<file path="config.mk">
export PLATFORM = asap7
export DESIGN_NAME = pipeline_hazard_ctrl_flat
export DESIGN_NICKNAME = d
export VERILOG_FILES = /design/src/rtl/pipeline_hazard_ctrl_if.sv /design/src/rtl/pipeline_hazard_ctrl.sv /design/src/flat_wrapper.sv
export SDC_FILE = /design/constraint.sdc
export NUM_CORES = 1
export LEC_CHECK = 0
export ABC_AREA = 1
export BUFFER_PORTS_ARGS = -buffer_cell BUFx4_ASAP7_75t_R
export CORE_MARGIN = 1
export CORE_UTILIZATION = 25
export CORNER = TC
export CTS_BUF_LIST = BUFx8_ASAP7_75t_R
export CTS_CLUSTER_SIZE = 14
export DETAILED_ROUTE_END_ITERATION = 10
export PLACE_DENSITY_LB_ADDON = 0.25
export SYNTH_ARGS = -nofsm -noshare
export SYNTH_HDL_FRONTEND = slang
export SYNTH_SLANG_ARGS = --single-unit
</file>
<file path="constraint.sdc">
# times in ps, capacitances in fF
create_clock -name clk -period 350 [get_ports clk]
set_input_delay 35 -clock clk [delete_from_list [all_inputs] [get_ports clk]]
set_output_delay 35 -clock clk [all_outputs]
set_load 0.5 [all_outputs]
</file>
<file path="src/rtl/pipeline_hazard_ctrl_if.sv">
// Hazard-controller signal bundle: pipeline observations in, stall/flush strobes,
// halt status and event counters out.
interface pipeline_hazard_ctrl_if #(
    parameter int unsigned CNT_W = 32
);
    localparam int unsigned REG_W = 5;
    localparam int unsigned LD_W  = 3;

    // Decode-control stage view
    logic [REG_W-1:0] idc_rs1;
    logic [REG_W-1:0] idc_rs2;
    logic             idc_rs1_used;
    logic             idc_rs2_used;
    logic             idc_is_debug;

    // EX stage view
    logic [REG_W-1:0] ex_rd;
    logic             ex_rf_wr_en;
    logic [LD_W-1:0]  ex_dm_rd_ctrl;
    logic             ex_redirect;

    // Memory handshakes and debug control
    logic             mem_req;
    logic             mem_ready;
    logic             imem_ready;
    logic             dbg_resume;

    // Controller outputs
    logic             stall_if;
    logic             stall_id;
    logic             stall_ex;
    logic             stall_mem;
    logic             flush_id;
    logic             flush_ex;
    logic             halted;
    logic [CNT_W-1:0] stall_cnt;
    logic [CNT_W-1:0] flush_cnt;

    // Pipeline side: drives observations, consumes strobes
    modport master (
        output idc_rs1, idc_rs2, idc_rs1_used, idc_rs2_used, idc_is_debug,
        output ex_rd, ex_rf_wr_en, ex_dm_rd_ctrl, ex_redirect,
        output mem_req, mem_ready, imem_ready, dbg_resume,
        input  stall_if, stall_id, stall_ex, stall_mem, flush_id, flush_ex,
        input  halted, stall_cnt, flush_cnt
    );

    // Controller side
    modport slave (
        input  idc_rs1, idc_rs2, idc_rs1_used, idc_rs2_used, idc_is_debug,
        input  ex_rd, ex_rf_wr_en, ex_dm_rd_ctrl, ex_redirect,
        input  mem_req, mem_ready, imem_ready, dbg_resume,
        output stall_if, stall_id, stall_ex, stall_mem, flush_id, flush_ex,
        output halted, stall_cnt, flush_cnt
    );
endinterface

</file>
<file path="src/rtl/pipeline_hazard_ctrl.sv">
// Central stall/flush controller for the 5-stage pipeline: resolves memory waits,
// redirects, load-use hazards and fetch misses, runs the debug-halt FSM and keeps
// saturating stall/flush event counters.
module pipeline_hazard_ctrl #(
    parameter int unsigned CNT_W = 32
) (
    input  logic                  clk,
    input  logic                  reset,
    pipeline_hazard_ctrl_if.slave hz
);

    typedef enum logic [0:0] {
        ST_RUN  = 1'b0,
        ST_HALT = 1'b1
    } state_t;

    state_t           state_q;
    state_t           state_d;

    logic             mw;
    logic             lu;
    logic             any_stall;
    logic             redirect_fire;

    logic             stall_if_c;
    logic             stall_id_c;
    logic             stall_ex_c;
    logic             stall_mem_c;
    logic             flush_id_c;
    logic             flush_ex_c;

    logic [CNT_W-1:0] stall_cnt_q;
    logic [CNT_W-1:0] flush_cnt_q;

    // Hazard terms: MEM wait and load-use dependency between EX and decode-control
    assign mw = hz.mem_req & ~hz.mem_ready;
    assign lu = (hz.ex_dm_rd_ctrl != '0) & hz.ex_rf_wr_en & (hz.ex_rd != '0) &
                ((hz.idc_rs1_used & (hz.idc_rs1 == hz.ex_rd)) |
                 (hz.idc_rs2_used & (hz.idc_rs2 == hz.ex_rd)));

    // State register
    always_ff @(posedge clk) begin
        if (!reset) begin
            state_q <= ST_RUN;
        end else begin
            state_q <= state_d;
        end
    end

    // Next-state and stall/flush decode; MEM wait outranks everything in both states
    always_comb begin
        state_d       = state_q;
        stall_if_c    = 1'b0;
        stall_id_c    = 1'b0;
        stall_ex_c    = 1'b0;
        stall_mem_c   = 1'b0;
        flush_id_c    = 1'b0;
        flush_ex_c    = 1'b0;
        redirect_fire = 1'b0;

        if (!reset) begin
            // Keep bubbles flowing into ID/EX while the pipeline is held in reset
            flush_id_c = 1'b1;
            flush_ex_c = 1'b1;
        end else begin
            unique case (state_q)
                ST_RUN: begin
                    if (mw) begin
                        stall_if_c  = 1'b1;
                        stall_id_c  = 1'b1;
                        stall_ex_c  = 1'b1;
                        stall_mem_c = 1'b1;
                    end else if (hz.ex_redirect) begin
                        // Wrong-path instructions in IF/ID are discarded, so a
                        // pending load-use on them is moot
                        flush_id_c    = 1'b1;
                        flush_ex_c    = 1'b1;
                        redirect_fire = 1'b1;
                    end else if (lu) begin
                        stall_if_c = 1'b1;
                        stall_id_c = 1'b1;
                        flush_ex_c = 1'b1;
                    end else if (hz.idc_is_debug) begin
                        stall_if_c = 1'b1;
                        stall_id_c = 1'b1;
                        flush_ex_c = 1'b1;
                        state_d    = ST_HALT;
                    end else if (!hz.imem_ready) begin
                        stall_if_c = 1'b1;
                        flush_id_c = 1'b1;
                    end
                end
                ST_HALT: begin
                    if (mw) begin
                        stall_if_c  = 1'b1;
                        stall_id_c  = 1'b1;
                        stall_ex_c  = 1'b1;
                        stall_mem_c = 1'b1;
                    end else if (!hz.dbg_resume) begin
                        // Hold the debug instruction in decode-control while older
                        // instructions drain through MEM/WB
                        stall_if_c = 1'b1;
                        stall_id_c = 1'b1;
                        flush_ex_c = 1'b1;
                    end else begin
                        state_d = ST_RUN;
                    end
                end
            endcase
        end
    end

    assign any_stall = stall_if_c | stall_id_c | stall_ex_c | stall_mem_c;

    // Saturating event counters
    always_ff @(posedge clk) begin
        if (!reset) begin
            stall_cnt_q <= '0;
            flush_cnt_q <= '0;
        end else begin
            if (any_stall && (stall_cnt_q != '1)) begin
                stall_cnt_q <= stall_cnt_q + CNT_W'(1);
            end
            if (redirect_fire && (flush_cnt_q != '1)) begin
                flush_cnt_q <= flush_cnt_q + CNT_W'(1);
            end
        end
    end

    assign hz.stall_if  = stall_if_c;
    assign hz.stall_id  = stall_id_c;
    assign hz.stall_ex  = stall_ex_c;
    assign hz.stall_mem = stall_mem_c;
    assign hz.flush_id  = flush_id_c;
    assign hz.flush_ex  = flush_ex_c;
    assign hz.halted    = (state_q == ST_HALT);
    assign hz.stall_cnt = stall_cnt_q;
    assign hz.flush_cnt = flush_cnt_q;

endmodule

</file>
<file path="src/flat_wrapper.sv">
// flat-port wrapper written by rule: the top's interface ports become plain ports
module pipeline_hazard_ctrl_flat 
#(
    parameter int unsigned CNT_W = 32
)
  (clk, reset, hz_idc_rs1, hz_idc_rs2, hz_idc_rs1_used, hz_idc_rs2_used, hz_idc_is_debug, hz_ex_rd, hz_ex_rf_wr_en, hz_ex_dm_rd_ctrl, hz_ex_redirect, hz_mem_req, hz_mem_ready, hz_imem_ready, hz_dbg_resume, hz_stall_if, hz_stall_id, hz_stall_ex, hz_stall_mem, hz_flush_id, hz_flush_ex, hz_halted, hz_stall_cnt, hz_flush_cnt);
  pipeline_hazard_ctrl_if #(.CNT_W(CNT_W)) hz_i ();
  input  logic clk;
  input  logic reset;
  input wire logic [$bits(hz_i.idc_rs1)-1:0] hz_idc_rs1;
  input wire logic [$bits(hz_i.idc_rs2)-1:0] hz_idc_rs2;
  input wire logic [$bits(hz_i.idc_rs1_used)-1:0] hz_idc_rs1_used;
  input wire logic [$bits(hz_i.idc_rs2_used)-1:0] hz_idc_rs2_used;
  input wire logic [$bits(hz_i.idc_is_debug)-1:0] hz_idc_is_debug;
  input wire logic [$bits(hz_i.ex_rd)-1:0] hz_ex_rd;
  input wire logic [$bits(hz_i.ex_rf_wr_en)-1:0] hz_ex_rf_wr_en;
  input wire logic [$bits(hz_i.ex_dm_rd_ctrl)-1:0] hz_ex_dm_rd_ctrl;
  input wire logic [$bits(hz_i.ex_redirect)-1:0] hz_ex_redirect;
  input wire logic [$bits(hz_i.mem_req)-1:0] hz_mem_req;
  input wire logic [$bits(hz_i.mem_ready)-1:0] hz_mem_ready;
  input wire logic [$bits(hz_i.imem_ready)-1:0] hz_imem_ready;
  input wire logic [$bits(hz_i.dbg_resume)-1:0] hz_dbg_resume;
  output wire logic [$bits(hz_i.stall_if)-1:0] hz_stall_if;
  output wire logic [$bits(hz_i.stall_id)-1:0] hz_stall_id;
  output wire logic [$bits(hz_i.stall_ex)-1:0] hz_stall_ex;
  output wire logic [$bits(hz_i.stall_mem)-1:0] hz_stall_mem;
  output wire logic [$bits(hz_i.flush_id)-1:0] hz_flush_id;
  output wire logic [$bits(hz_i.flush_ex)-1:0] hz_flush_ex;
  output wire logic [$bits(hz_i.halted)-1:0] hz_halted;
  output wire logic [$bits(hz_i.stall_cnt)-1:0] hz_stall_cnt;
  output wire logic [$bits(hz_i.flush_cnt)-1:0] hz_flush_cnt;
  assign hz_i.idc_rs1 = hz_idc_rs1;
  assign hz_i.idc_rs2 = hz_idc_rs2;
  assign hz_i.idc_rs1_used = hz_idc_rs1_used;
  assign hz_i.idc_rs2_used = hz_idc_rs2_used;
  assign hz_i.idc_is_debug = hz_idc_is_debug;
  assign hz_i.ex_rd = hz_ex_rd;
  assign hz_i.ex_rf_wr_en = hz_ex_rf_wr_en;
  assign hz_i.ex_dm_rd_ctrl = hz_ex_dm_rd_ctrl;
  assign hz_i.ex_redirect = hz_ex_redirect;
  assign hz_i.mem_req = hz_mem_req;
  assign hz_i.mem_ready = hz_mem_ready;
  assign hz_i.imem_ready = hz_imem_ready;
  assign hz_i.dbg_resume = hz_dbg_resume;
  assign hz_stall_if = hz_i.stall_if;
  assign hz_stall_id = hz_i.stall_id;
  assign hz_stall_ex = hz_i.stall_ex;
  assign hz_stall_mem = hz_i.stall_mem;
  assign hz_flush_id = hz_i.flush_id;
  assign hz_flush_ex = hz_i.flush_ex;
  assign hz_halted = hz_i.halted;
  assign hz_stall_cnt = hz_i.stall_cnt;
  assign hz_flush_cnt = hz_i.flush_cnt;
  pipeline_hazard_ctrl #(.CNT_W(CNT_W)) u_core (.clk(clk), .reset(reset), .hz(hz_i));
endmodule
</file>
-- Yosys cells after proc, flatten, opt, wreduce, memory -nomap -nowiden
Index checks and enable logic that the tools add are counted.
- register bits after elaboration: 65
- output and inout port bits: 71
- bits of input ports: 29
- word-level logic and storage cells: 61
- bitwise logic cells: 12
- add/sub/neg operators: 2
- reductions and logical operators: 4
- eq/ne operators: 4
- muxes and demuxes: 36
- operators with widths (operator ; number):
    $add A32 B1 Y32 const B ; 2
    $ne A32 B32 Y1 const B ; 2
    $mux W1 ; 32
    $eq A5 B5 Y1 ; 2
    $pmux W1 S2 ; 4
    $and A1 B1 Y1 ; 6
    $reduce_bool A5 Y1 ; 1
    $or A1 B1 Y1 ; 4
    $reduce_bool A3 Y1 ; 1
    $logic_and A1 B1 Y1 ; 2
    $not A1 Y1 ; 2

-- Longest topological paths before layout
Gate-level depths: netlist of the first run.
- depth after elaboration: 13
- depth in mapped cells: 12
- gate-level depth less buffers: 11

-- Least setup slack after synthesis of the first run
No wires, ideal clock.
- path type: register to register
- from: register u_core.stall_cnt_q[0], in the netlist u_core.hz.stall_cnt[0]
- to: register u_core.stall_cnt_q[11], in the netlist u_core.hz.stall_cnt[11]
- required time: 329.9 ps
- buffers on the path: 1
- setup time: 20.1 ps
- cell stages (with the launch flop): 10
- arrival time: 299.7 ps
- path slack: 30.2 ps
- cells stage by stage: DFFHQNx1 > NOR2x2 > NAND3x2 > NOR3x2 > NAND3x2 > NOR3x2 > AOI21x1 > BUFx6f > OAI21x1 > NOR2x2
- longest elaborated chain between the ends: 2
- elaborated cells on any way between the ends: 3
- RTL lines (element ; RTL line ; source):
    from (decl) ; pipeline_hazard_ctrl.sv:32 ; logic [CNT_W-1:0] stall_cnt_q;
    from (signal assigned) ; pipeline_hazard_ctrl.sv:122 ; stall_cnt_q <= stall_cnt_q + CNT_W'(1);
    parallel branches: the longest is 2 deep, another holds $add A32 B1 Y32 ; -- ;
Several ways; the timed one is not identified.
A chain may end at the register's enable or synchronous reset.

-- Worst setup path after layout of the first run
- from: register u_core.state_q, in the netlist u_core.hz.halted
- to: output hz_stall_if
- longest elaborated chain between the ends: 3
- RTL lines (element ; RTL line ; source):
    from (decl) ; pipeline_hazard_ctrl.sv:17 ; state_t state_q;
    from (signal assigned) ; pipeline_hazard_ctrl.sv:46 ; state_q <= state_d;
    $not A1 Y1 ; pipeline_hazard_ctrl.sv:66 ; unique case (state_q)
    $pmux W1 S2 * ; pipeline_hazard_ctrl.sv:66 ;
    $mux W1 * ; pipeline_hazard_ctrl.sv:61 ; if (!reset) begin
    to (decl) ; flat_wrapper.sv:23 ; output wire logic [$bits(hz_i.stall_if)-1:0] hz_stall_if;
Mark *: on every way between the ends. The rest lies on a longest branch, timed or not.

==> impl_metrics.ini, run 1 <==
[synth]
yosysWarnings = 1
synthArstFlopShare_pct = 0
synth.area.top_cells = DFFHQNx1, NOR2x1, NAND2x1, OAI21x1, INVx1
synth_fp_nets = 649
synthFlopType = DFFHQNx1
synthSimpleGateAreaFrac_pct = 41.5
synth.top_cell.area_share_pct = 25.7
synth_area_per_cell_um2 = 0.119
synth_compound_area_share_pct = 18.3
synth-xor-area-share_pct = 5.65
synthAdderAreaFrac_pct = 0
yosysTopAreaCell = DFFHQNx1
syn_area_um2 = 73.8
synth_comb_area_leader = simple AND/OR/NAND/NOR gates
synth-seq-area-share_pct = 25.7
ys_types = 35
netlist_instances = 620
synth_seq_cells = 65

[pwr]
swShare_pct = 29.0
peakVddDrop_uv = 2100
p_sw_mw = 0.158
internal_power_mw = 0.387
pwr-share-comb_pct = 19.0
p_clk_share_pct = 38.5
p_per_area_mw_per_mm2 = 6010
p_leak_nw = 85.0
pwr-share-seq_pct = 42.5

[setup_path]
start_kind = flip-flop
crit_path_end_kind = output pin
path_class = flip-flop to output pin
crit_fanout = 16
arrival_ps = 302
crit_required_ps = 315

[drt]
routed-via-count = 5236
ant_nets = 0
drt_iter0_markers = 54
drt-total-wl_um = 1640
wire_per_inst_um = 1.88
firstDrtPassIters = 2
drcViolationCount = 0
viasPerCell = 6.00

[grt]
grt_max_degree = 28
grt_pass1_vias = 5167
grt_use_total_pct = 5.61
grt_overflow = 0
grt_pass1_wl_um = 2580

[cts]
cts_post_setup_buffers_inserted = 0
clk_pin_slew_ps = 16
htree_levels = 3
cts_root_buffer = BUFx8
clock_path_buffers = 2
insertion_delay_ps = 56
postCtsResizedCells = 0
cts_made_buffers = 9
cts_num_sinks = 65
cts_tree = done
cts_hold_buf = 0

[die]
ios = 100
dieArea_um2 = 368
fp.dieH_um = 19.2
core_um2 = 291
initial_utilization_pct = 25.4
fp-row-count = 63
die_w_um = 19.2

[sta]
rsz0062_at_grt = false
fin_crit_ps = 337
max_slew_margin_pct = 63.2
final_max_slew_viol_count = 0
fmax_mhz = 2960
timing.hold.ws_ps = 18.3
skew_ps = 5.36
hold_viol_final = 0
timing.setup.tns_ps = 0
final_min_period_over_clock_period_pct = 96.4
fin_ws_ps = 12.7
worstMarginPinSlew_ps = 118
setup_viol = 0

[hold_path]
min_path_type = input port to flip-flop

[cells_and_area]
mostFrequentLayoutCells = BUFx4, INVx1, NOR2x1
drive_gt1_share_pct = 34.9
final_core_util_pct = 31.2
syn_to_final_growth_pct = 23.1
final_common_cell = BUFx4
nNetsFinal = 771
antenna_cells = 0

[run]
cap_viol_max_count = 0

[placed_design]
portBuffers = 99
pre_cts_slack_ps = 20.2
dp_hpwl_um = 1320
gp_congestion = 0.525

[run_status]
outcome = finished, final reports clean
## power by group through the flow
| stage | combinational, mW | sequential, mW | clock [mW] |
|---|---|---|---|
| after detailed placement | 0.105 | 0.240 | 0 |
| final | 0.104 | 0.232 | 0.210 |
| after global placement | 0.105 | 0.240 | 0 |
| after CTS | 0.106 | 0.232 | 0.215 |
| after global routing | 0.110 | 0.232 | 0.222 |
| after floorplan | 0.0742 | 0.240 | 0 |
## cells in the mapped netlist (all sizes together), types with 16 or more instances
library cell and count:
NOR2 113, INV 107, NAND2 78, DFFHQN 65, OAI21 46, AOI21 33
AND3 27, XOR2 25, NAND3 20, AND2 18, AO21 16, BUF 16
## flip-flops by register name, summed over array words and instances, names as in the netlist
register	cells
u_core.hz.flush_cnt	32
u_core.hz.stall_cnt	32
u_core.hz.halted	1
## worst paths after layout
kind / end / slack (ps) / startpoint / depth (start not counted)
setup reg to reg: u_core.hz.stall_cnt[29] / 23 / u_core.hz.stall_cnt[1] / 10
setup / recovery: hz_stall_if / 13 / u_core.hz.halted / 6
hold reg to reg: u_core.hz.flush_cnt[22] / 58 / u_core.hz.flush_cnt[22] / 1
hold / removal: u_core.hz.halted / 18 / hz_dbg_resume / 3
## cell type report
type                            count  area [µm²]
Clock buffer                       11        1.92
Clock inverter                      5       0.467
Fill cell                        1446         200
Inverter                          107        4.90
Multi-Input combinational cell    432        48.3
Sequential cell                    65        19.0
Tap cell                          126        3.67
Timing Repair Buffer              127        12.7
## cells by family after synthesis
| kind of cell | after synthesis |
|---|---|
| compound gates | 118 |
| buf+inv | 123 |
| simple gates | 288 |
| xor+xnor | 26 |
| flops | 65 |
## routing by layer
metal  wire, µm  part of all wire, %  GRT usage, %
M7            0                    0             0
M6            0                    0             0
M5           53                  3.2          1.57
M4          125                  7.6          2.24
M3          795                   48          11.4
M2          666                   41          12.0
## critical path, cell delays in order, from the launching register on
cell	delay [ps]
DFFHQNx1	54
INVx1	25
NOR2x1	23
AO21x1	38
AOI21x1	31
BUFx6f	36
BUFx4	34
## stage by stage
step | area [µm²] | power [mW] | instances
after detailed placement | 88.5 | 0.345 | 857
after floorplan | 73.8 | 0.315 | 620
final | 90.9 | 0.546 | 873
after global routing | 90.9 | 0.563 | 873
after global placement | 88.5 | 0.345 | 857
after CTS | 90.9 | 0.553 | 873
No activity file was read; power rests on OpenSTA's default activity.
==> run 2: changes to the inputs <==
ABC_AREA = not set   (was 1)
HOLD_SLACK_MARGIN = 5.0   (was not set)
==> run 2 against run 1 <==
Critical endpoint is now u_core.hz.stall_cnt[30]. Worst hold slack improved by 0.42 ps. Via count down 11%. Maximum frequency down 2.5%. Die area shrank 22%. Clock skew down 1.5 ps. Count of clock-buffer cells in the layout is the same.
==> impl_metrics.ini, run 2 <==
[run_status]
outcome = finished, final reports clean

[cells_and_area]
drive_gt1_share_pct = 42.7
antenna_cells = 0
mostFrequentLayoutCells = BUFx4, INVx1, DFFHQNx1
final_common_cell = BUFx4
final_core_util_pct = 34.3
stdcell_area_um2 = 74.2
syn_to_final_growth_pct = 33.6
nNetsFinal = 614
instances_no_fill = 698

[synth]
synth.area.top_cells = DFFHQNx1, INVx1, AND3x1, OAI21x1, AO31x2
synth_compound_area_share_pct = 22.7
yosysMostFrequentCell = INVx1
netlist_instances = 444
synthArstFlopShare_pct = 0
synth_fp_nets = 473
yosysWarnings = 1
synthSimpleGateAreaFrac_pct = 28.7
synth_seq_cells = 65
syn_area_um2 = 55.5
synthAdderAreaFrac_pct = 0
synth_common_cells = INVx1, DFFHQNx1, AND3x1, OR3x1, OAI21x1
yosysTopAreaCell = DFFHQNx1
synth_area_per_cell_um2 = 0.125
synth-seq-area-share_pct = 34.1
synth-xor-area-share_pct = 4.62
synth.top_cell.area_share_pct = 34.1
ys_types = 32
synthFlopType = DFFHQNx1
synth_comb_area_leader = simple AND/OR/NAND/NOR gates

[sta]
fin_crit_ps = 346
rsz0062_at_grt = true
max_slew_margin_pct = 51.7
timing.setup.tns_ps = 0
fmax_mhz = 2890
hold_viol_final = 0
setup_viol = 0
worstMarginPinSlew_ps = 155
skew_ps = 3.91
final_max_slew_viol_count = 0
final_min_period_over_clock_period_pct = 98.9

[grt]
grt_overflow = 0
grt_pass1_wl_um = 2200
grt_use_total_pct = 5.98
grt_max_degree = 59
grt_pass1_vias = 4473

[drt]
drcViolationCount = 0
wl_m3_um = 636
drt-m2-wl_um = 572
firstDrtPassIters = 3
ant_nets = 0
drt-total-wl_um = 1380
wire_per_inst_um = 1.98
viasPerCell = 6.64
routed-via-count = 4638
drt_iter0_markers = 85
dr_wl_m4_um = 106

[die]
initial_utilization_pct = 25.6
dieArea_um2 = 286
fp.dieH_um = 16.9
core_um2 = 217
ios = 100
fp-row-count = 54
die_w_um = 16.9

[setup_path]
crit_fanout = 8
cpLargestDelayFamily = simple AND/OR/NAND/NOR gates
crit_chain = OR5x1 > OR5x1 > BUFx6f > OR4x1 > OR5x1 > OA211x2 > AO21x1
crit_required_ps = 402
path_buf_inv = 1
path_common_cell = OR5x1
slowest_delay_ps = 58
slowest_stage = OR5x1
path_class = flip-flop to flip-flop
start_kind = flip-flop
crit_path_end_kind = flip-flop
arrival_ps = 398

[cts]
clock_path_buffers = 2
cts_num_sinks = 65
cts_made_buffers = 9
clk_pin_slew_ps = 17
cts_tree = done
insertion_delay_ps = 54
cts_root_buffer = BUFx8
htree_levels = 3
cts_hold_buf = 0

[pwr]
peakVddDrop_uv = 2240
p_per_area_mw_per_mm2 = 6700
finalPower_mw = 0.497
p_leak_nw = 79.0

[placed_design]
dp_hpwl_um = 1070
portBuffers = 99
gp_congestion = 0.553
dp_cells = 680
placed_area_um2 = 71.6

[run]
cap_viol_max_count = 0

[hold_path]
min_path_type = input port to flip-flop
run 2: cell count changes after synthesis, moves of 15 or more:
cell / delta
AOI21x1: -21
INVx2: -15
NAND2x1: -60
NAND3x1: -17
NOR2x1: -76
NOR2x2: -26
OA211x2: +19
OAI21x1: -22
OR3x1: +22
OR4x1: +21
OR5x1: +21
XNOR2x2: +15
XOR2x2: -25
run 2: what timing repair did:
action	4_1_cts	5_1_grt
setup buffers	1	1
pin swaps	1	1
gates resized for setup	1	0
endpoints found under the setup margin	1	2
run 2: cells by family after synthesis:
kind of cell,Yosys count
compound gates,96
simple gates,165
flops,65
buf+inv,102
xor+xnor,16
run 2: worst paths after layout:
path	slack, ps	cells after the start	endpoint	start
worst max register to register	4	7	u_core.hz.stall_cnt[30]	u_core.hz.stall_cnt[1]
worst max-delay path	4	7	u_core.hz.stall_cnt[30]	u_core.hz.stall_cnt[1]
worst min-delay path	19	3	u_core.hz.halted	hz_dbg_resume
worst min register to register	58	1	u_core.hz.stall_cnt[31]	u_core.hz.stall_cnt[31]
run 2: through the flow:
stage          setup slack, ps  hold WS [ps]
2_1_floorplan            -10.8          52.9
3_3_place_gp              8.24          58.2
3_5_place_dp              6.65          57.4
4_1_cts                   3.39          17.5
5_1_grt                  -2.50          14.8
6_report                  3.92          18.8
run 2: routing by layer:
metal | GRT usage [%] | vias up | part of all wire [%]
M1 | - | 1838 | -
M3 | 11.4 | 269 | 46
M4 | 2.13 | 69 | 7.7
M6 | 0 | 0 | 0
M5 | 2.17 | 0 | 4.8
M2 | 13.5 | 2462 | 41
M7 | 0 | - | 0
run 2: power by group:
part	switching, mW	internal [mW]	leakage, nW
Clock	0.0965	0.114	3.19
Sequential	0.00130	0.223	14.3
Combinational	0.0307	0.0315	61.6
run 2: cell type report:
class	instances	area, µm²
timing repair buffer	153	15.1
clock buffer	11	1.92
multi-input combinational	277	31.2
clock inverter	5	0.467
fill	1041	142
tap	108	3.15
sequential	65	19.0
inverter	79	3.46
run 2: worst min-delay path, stage by stage:
cell	delay (ps)
BUFx4	21
AOI21x1	9
OA21x2	22
==> run 3: changes to the inputs <==
REMOVE_ABC_BUFFERS = 1   (was not set)
==> run 3 against run 2 <==
Maximum frequency grew 0.49%. First-iteration DRC count is 25% lower. Core utilization rose by 0.24 points. Sequential power hardly changed. Flip-flop and latch count stayed put. Global-route usage decreased by 0.095 points. Worst hold slack improved by 2.2 ps. Non-clock buffer count grew 5. Critical path depth unchanged. Clock power fell by 9%. Routed wire length shrank 1.4%. Sequential share of layout area fell by 0.18 points. Critical path type unchanged.
==> impl_metrics.ini, run 3 (synthesis gave the netlist of run 2 again) <==
[run_status]
outcome = finished, final reports clean

[run]
cap_viol_max_count = 0

[pwr]
pwr-share-seq_pct = 47.2
p_sw_mw = 0.114
p_clk_share_pct = 40.1
p_per_area_mw_per_mm2 = 6400
internal_power_mw = 0.364
p_leak_nw = 80.0
peakVddDrop_uv = 1700
pwr-share-comb_pct = 12.7
swShare_pct = 23.8

[die]
die_w_um = 16.9
core_um2 = 217
initial_utilization_pct = 25.6
fp-row-count = 54
fp.dieH_um = 16.9
dieArea_um2 = 286
ios = 100

[cts]
clk_pin_slew_ps = 14
cts_made_buffers = 9
cts_num_sinks = 65
insertion_delay_ps = 53
cts_hold_buf = 0
htree_levels = 3
cts_tree = done
cts_root_buffer = BUFx8
clock_path_buffers = 2

[grt]
grt_use_total_pct = 5.88
grt_pass1_wl_um = 2140
grt_overflow = 0
grt_max_degree = 59
grt_pass1_vias = 4481

[sta]
fmax_mhz = 2900
skew_ps = 3.03
max_slew_margin_pct = 51.5
rsz0062_at_grt = true
final_min_period_over_clock_period_pct = 98.4
worstMarginPinSlew_ps = 155
fin_crit_ps = 344
setup_viol = 0
hold_viol_final = 0
timing.setup.tns_ps = 0
final_max_slew_viol_count = 0

[setup_path]
slowest_delay_ps = 68
ff2ff_path_depth = 7
r2r-start = u_core.hz.flush_cnt[0]
crit_fanout = 6
path_common_cell = OR5x1
crit_path_end_kind = flip-flop
crit_required_ps = 390
r2r_slack_ps = 6
path_class = flip-flop to flip-flop
crit_chain = OR5x1 > OR5x1 > BUFx3 > OR2x2 > OA211x2 > XNOR2x2 > AND2x2
path_buf_inv = 1
cpLargestDelayFamily = simple AND/OR/NAND/NOR gates
reg2reg_to = u_core.hz.flush_cnt[26]
start_kind = flip-flop
slowest_stage = DFFHQNx1
arrival_ps = 384

[placed_design]
dp_hpwl_um = 1080
portBuffers = 99
dp_cells = 684
gp_congestion = 0.558

[hold_path]
min_path_type = input port to flip-flop
whs_endpoint = u_core.hz.halted
whs_path_depth = 3
min_from = hz_dbg_resume

[drt]
routed-via-count = 4652
viasPerCell = 6.62
drt_iter0_markers = 64
drt-total-wl_um = 1360
ant_nets = 0
drcViolationCount = 0
wire_per_inst_um = 1.94
firstDrtPassIters = 3

[cells_and_area]
mostFrequentLayoutCells = BUFx4, INVx1, DFFHQNx1
nFillCells = 1083
antenna_cells = 0
final_common_cell = BUFx4
syn_to_final_growth_pct = 34.5
instances_no_fill = 703
final_core_util_pct = 34.5
multi_input_area_um2 = 31.5
drive_gt1_share_pct = 43.0
nNetsFinal = 619
seqCellArea_um2 = 19.0
[run 3: cell types whose count changed in the layout (fill, tap and decap cells not counted), moves of 2 or more]
cell,previous run,this run
NOR3x1,3,1
INVx3,2,0
INVx6,2,0
INVx1,79,82
NOR3x2,0,2
BUFx3,50,55
[run 3: worst max path at each step]
stage,start,end,slack (ps),cells past startpoint
3_5_place_dp,u_core.hz.stall_cnt[10],u_core.hz.stall_cnt[22],-1,7
5_1_grt,u_core.hz.flush_cnt[0],u_core.hz.flush_cnt[26],-0.7,7
6_report,u_core.hz.flush_cnt[0],u_core.hz.flush_cnt[26],6,7
4_1_cts,u_core.hz.stall_cnt[17],u_core.hz.stall_cnt[2],4,7
3_3_place_gp,u_core.hz.stall_cnt[10],u_core.hz.stall_cnt[22],5,7
2_1_floorplan,u_core.hz.stall_cnt[4],u_core.hz.stall_cnt[9],-46,6
[run 3: timing repair]
action	4_1_cts	5_1_grt
pin swaps	1	0
gates resized for setup	3	3
endpoints found under the hold margin	0	0
setup buffers	1	2
setup endpoints to repair	2	16
[run 3: routing by layer]
metal | wire length [µm] | GRT usage (%) | vias up
M7 | 0 | 0 | -
M6 | 0 | 0 | 0
M5 | 66 | 2.69 | 0
M4 | 87 | 1.70 | 65
M3 | 645 | 11.4 | 224
M2 | 563 | 12.9 | 2516
M1 | - | - | 1847
[run 3: area by class of cell]
cell class	count	share of cell area (%)
sequential	65	25.4
multi-input combinational	277	42.1
tap	108	4.22
clock buffer	11	2.58
inverter	79	4.63
clock inverter	5	0.371
timing repair buffer	158	20.7
[run 3: per-stage QoR]
stage          worst slack (ps)  total power [mW]  hold slack, ps  cell area, µm²
6_report                   5.60             0.478            21.0            74.7
3_5_place_dp             -0.996             0.292            61.5            71.8
3_3_place_gp               5.29             0.292            61.4            71.8
2_1_floorplan             -46.0             0.263            35.5            53.5
5_1_grt                  -0.659             0.493            18.5            74.7
4_1_cts                    3.79             0.481            19.6            74.3
[run 3: power by group through the flow]
stage	Sequential [mW]	Clock [mW]	Combinational, mW
after floorplan	0.233	0	0.0294
after global placement	0.232	0	0.0592
after detailed placement	0.232	0	0.0596
after CTS	0.226	0.195	0.0606
after global routing	0.225	0.204	0.0638
final	0.225	0.192	0.0607
[run 3: worst reg2reg max path, stage delays in order (launching register included)]
cell      delay, ps
DFFHQNx1         68
OR5x1            57
OR5x1            64
BUFx3            27
OR2x2            23
OA211x2          40
XNOR2x2          33
AND2x2           19
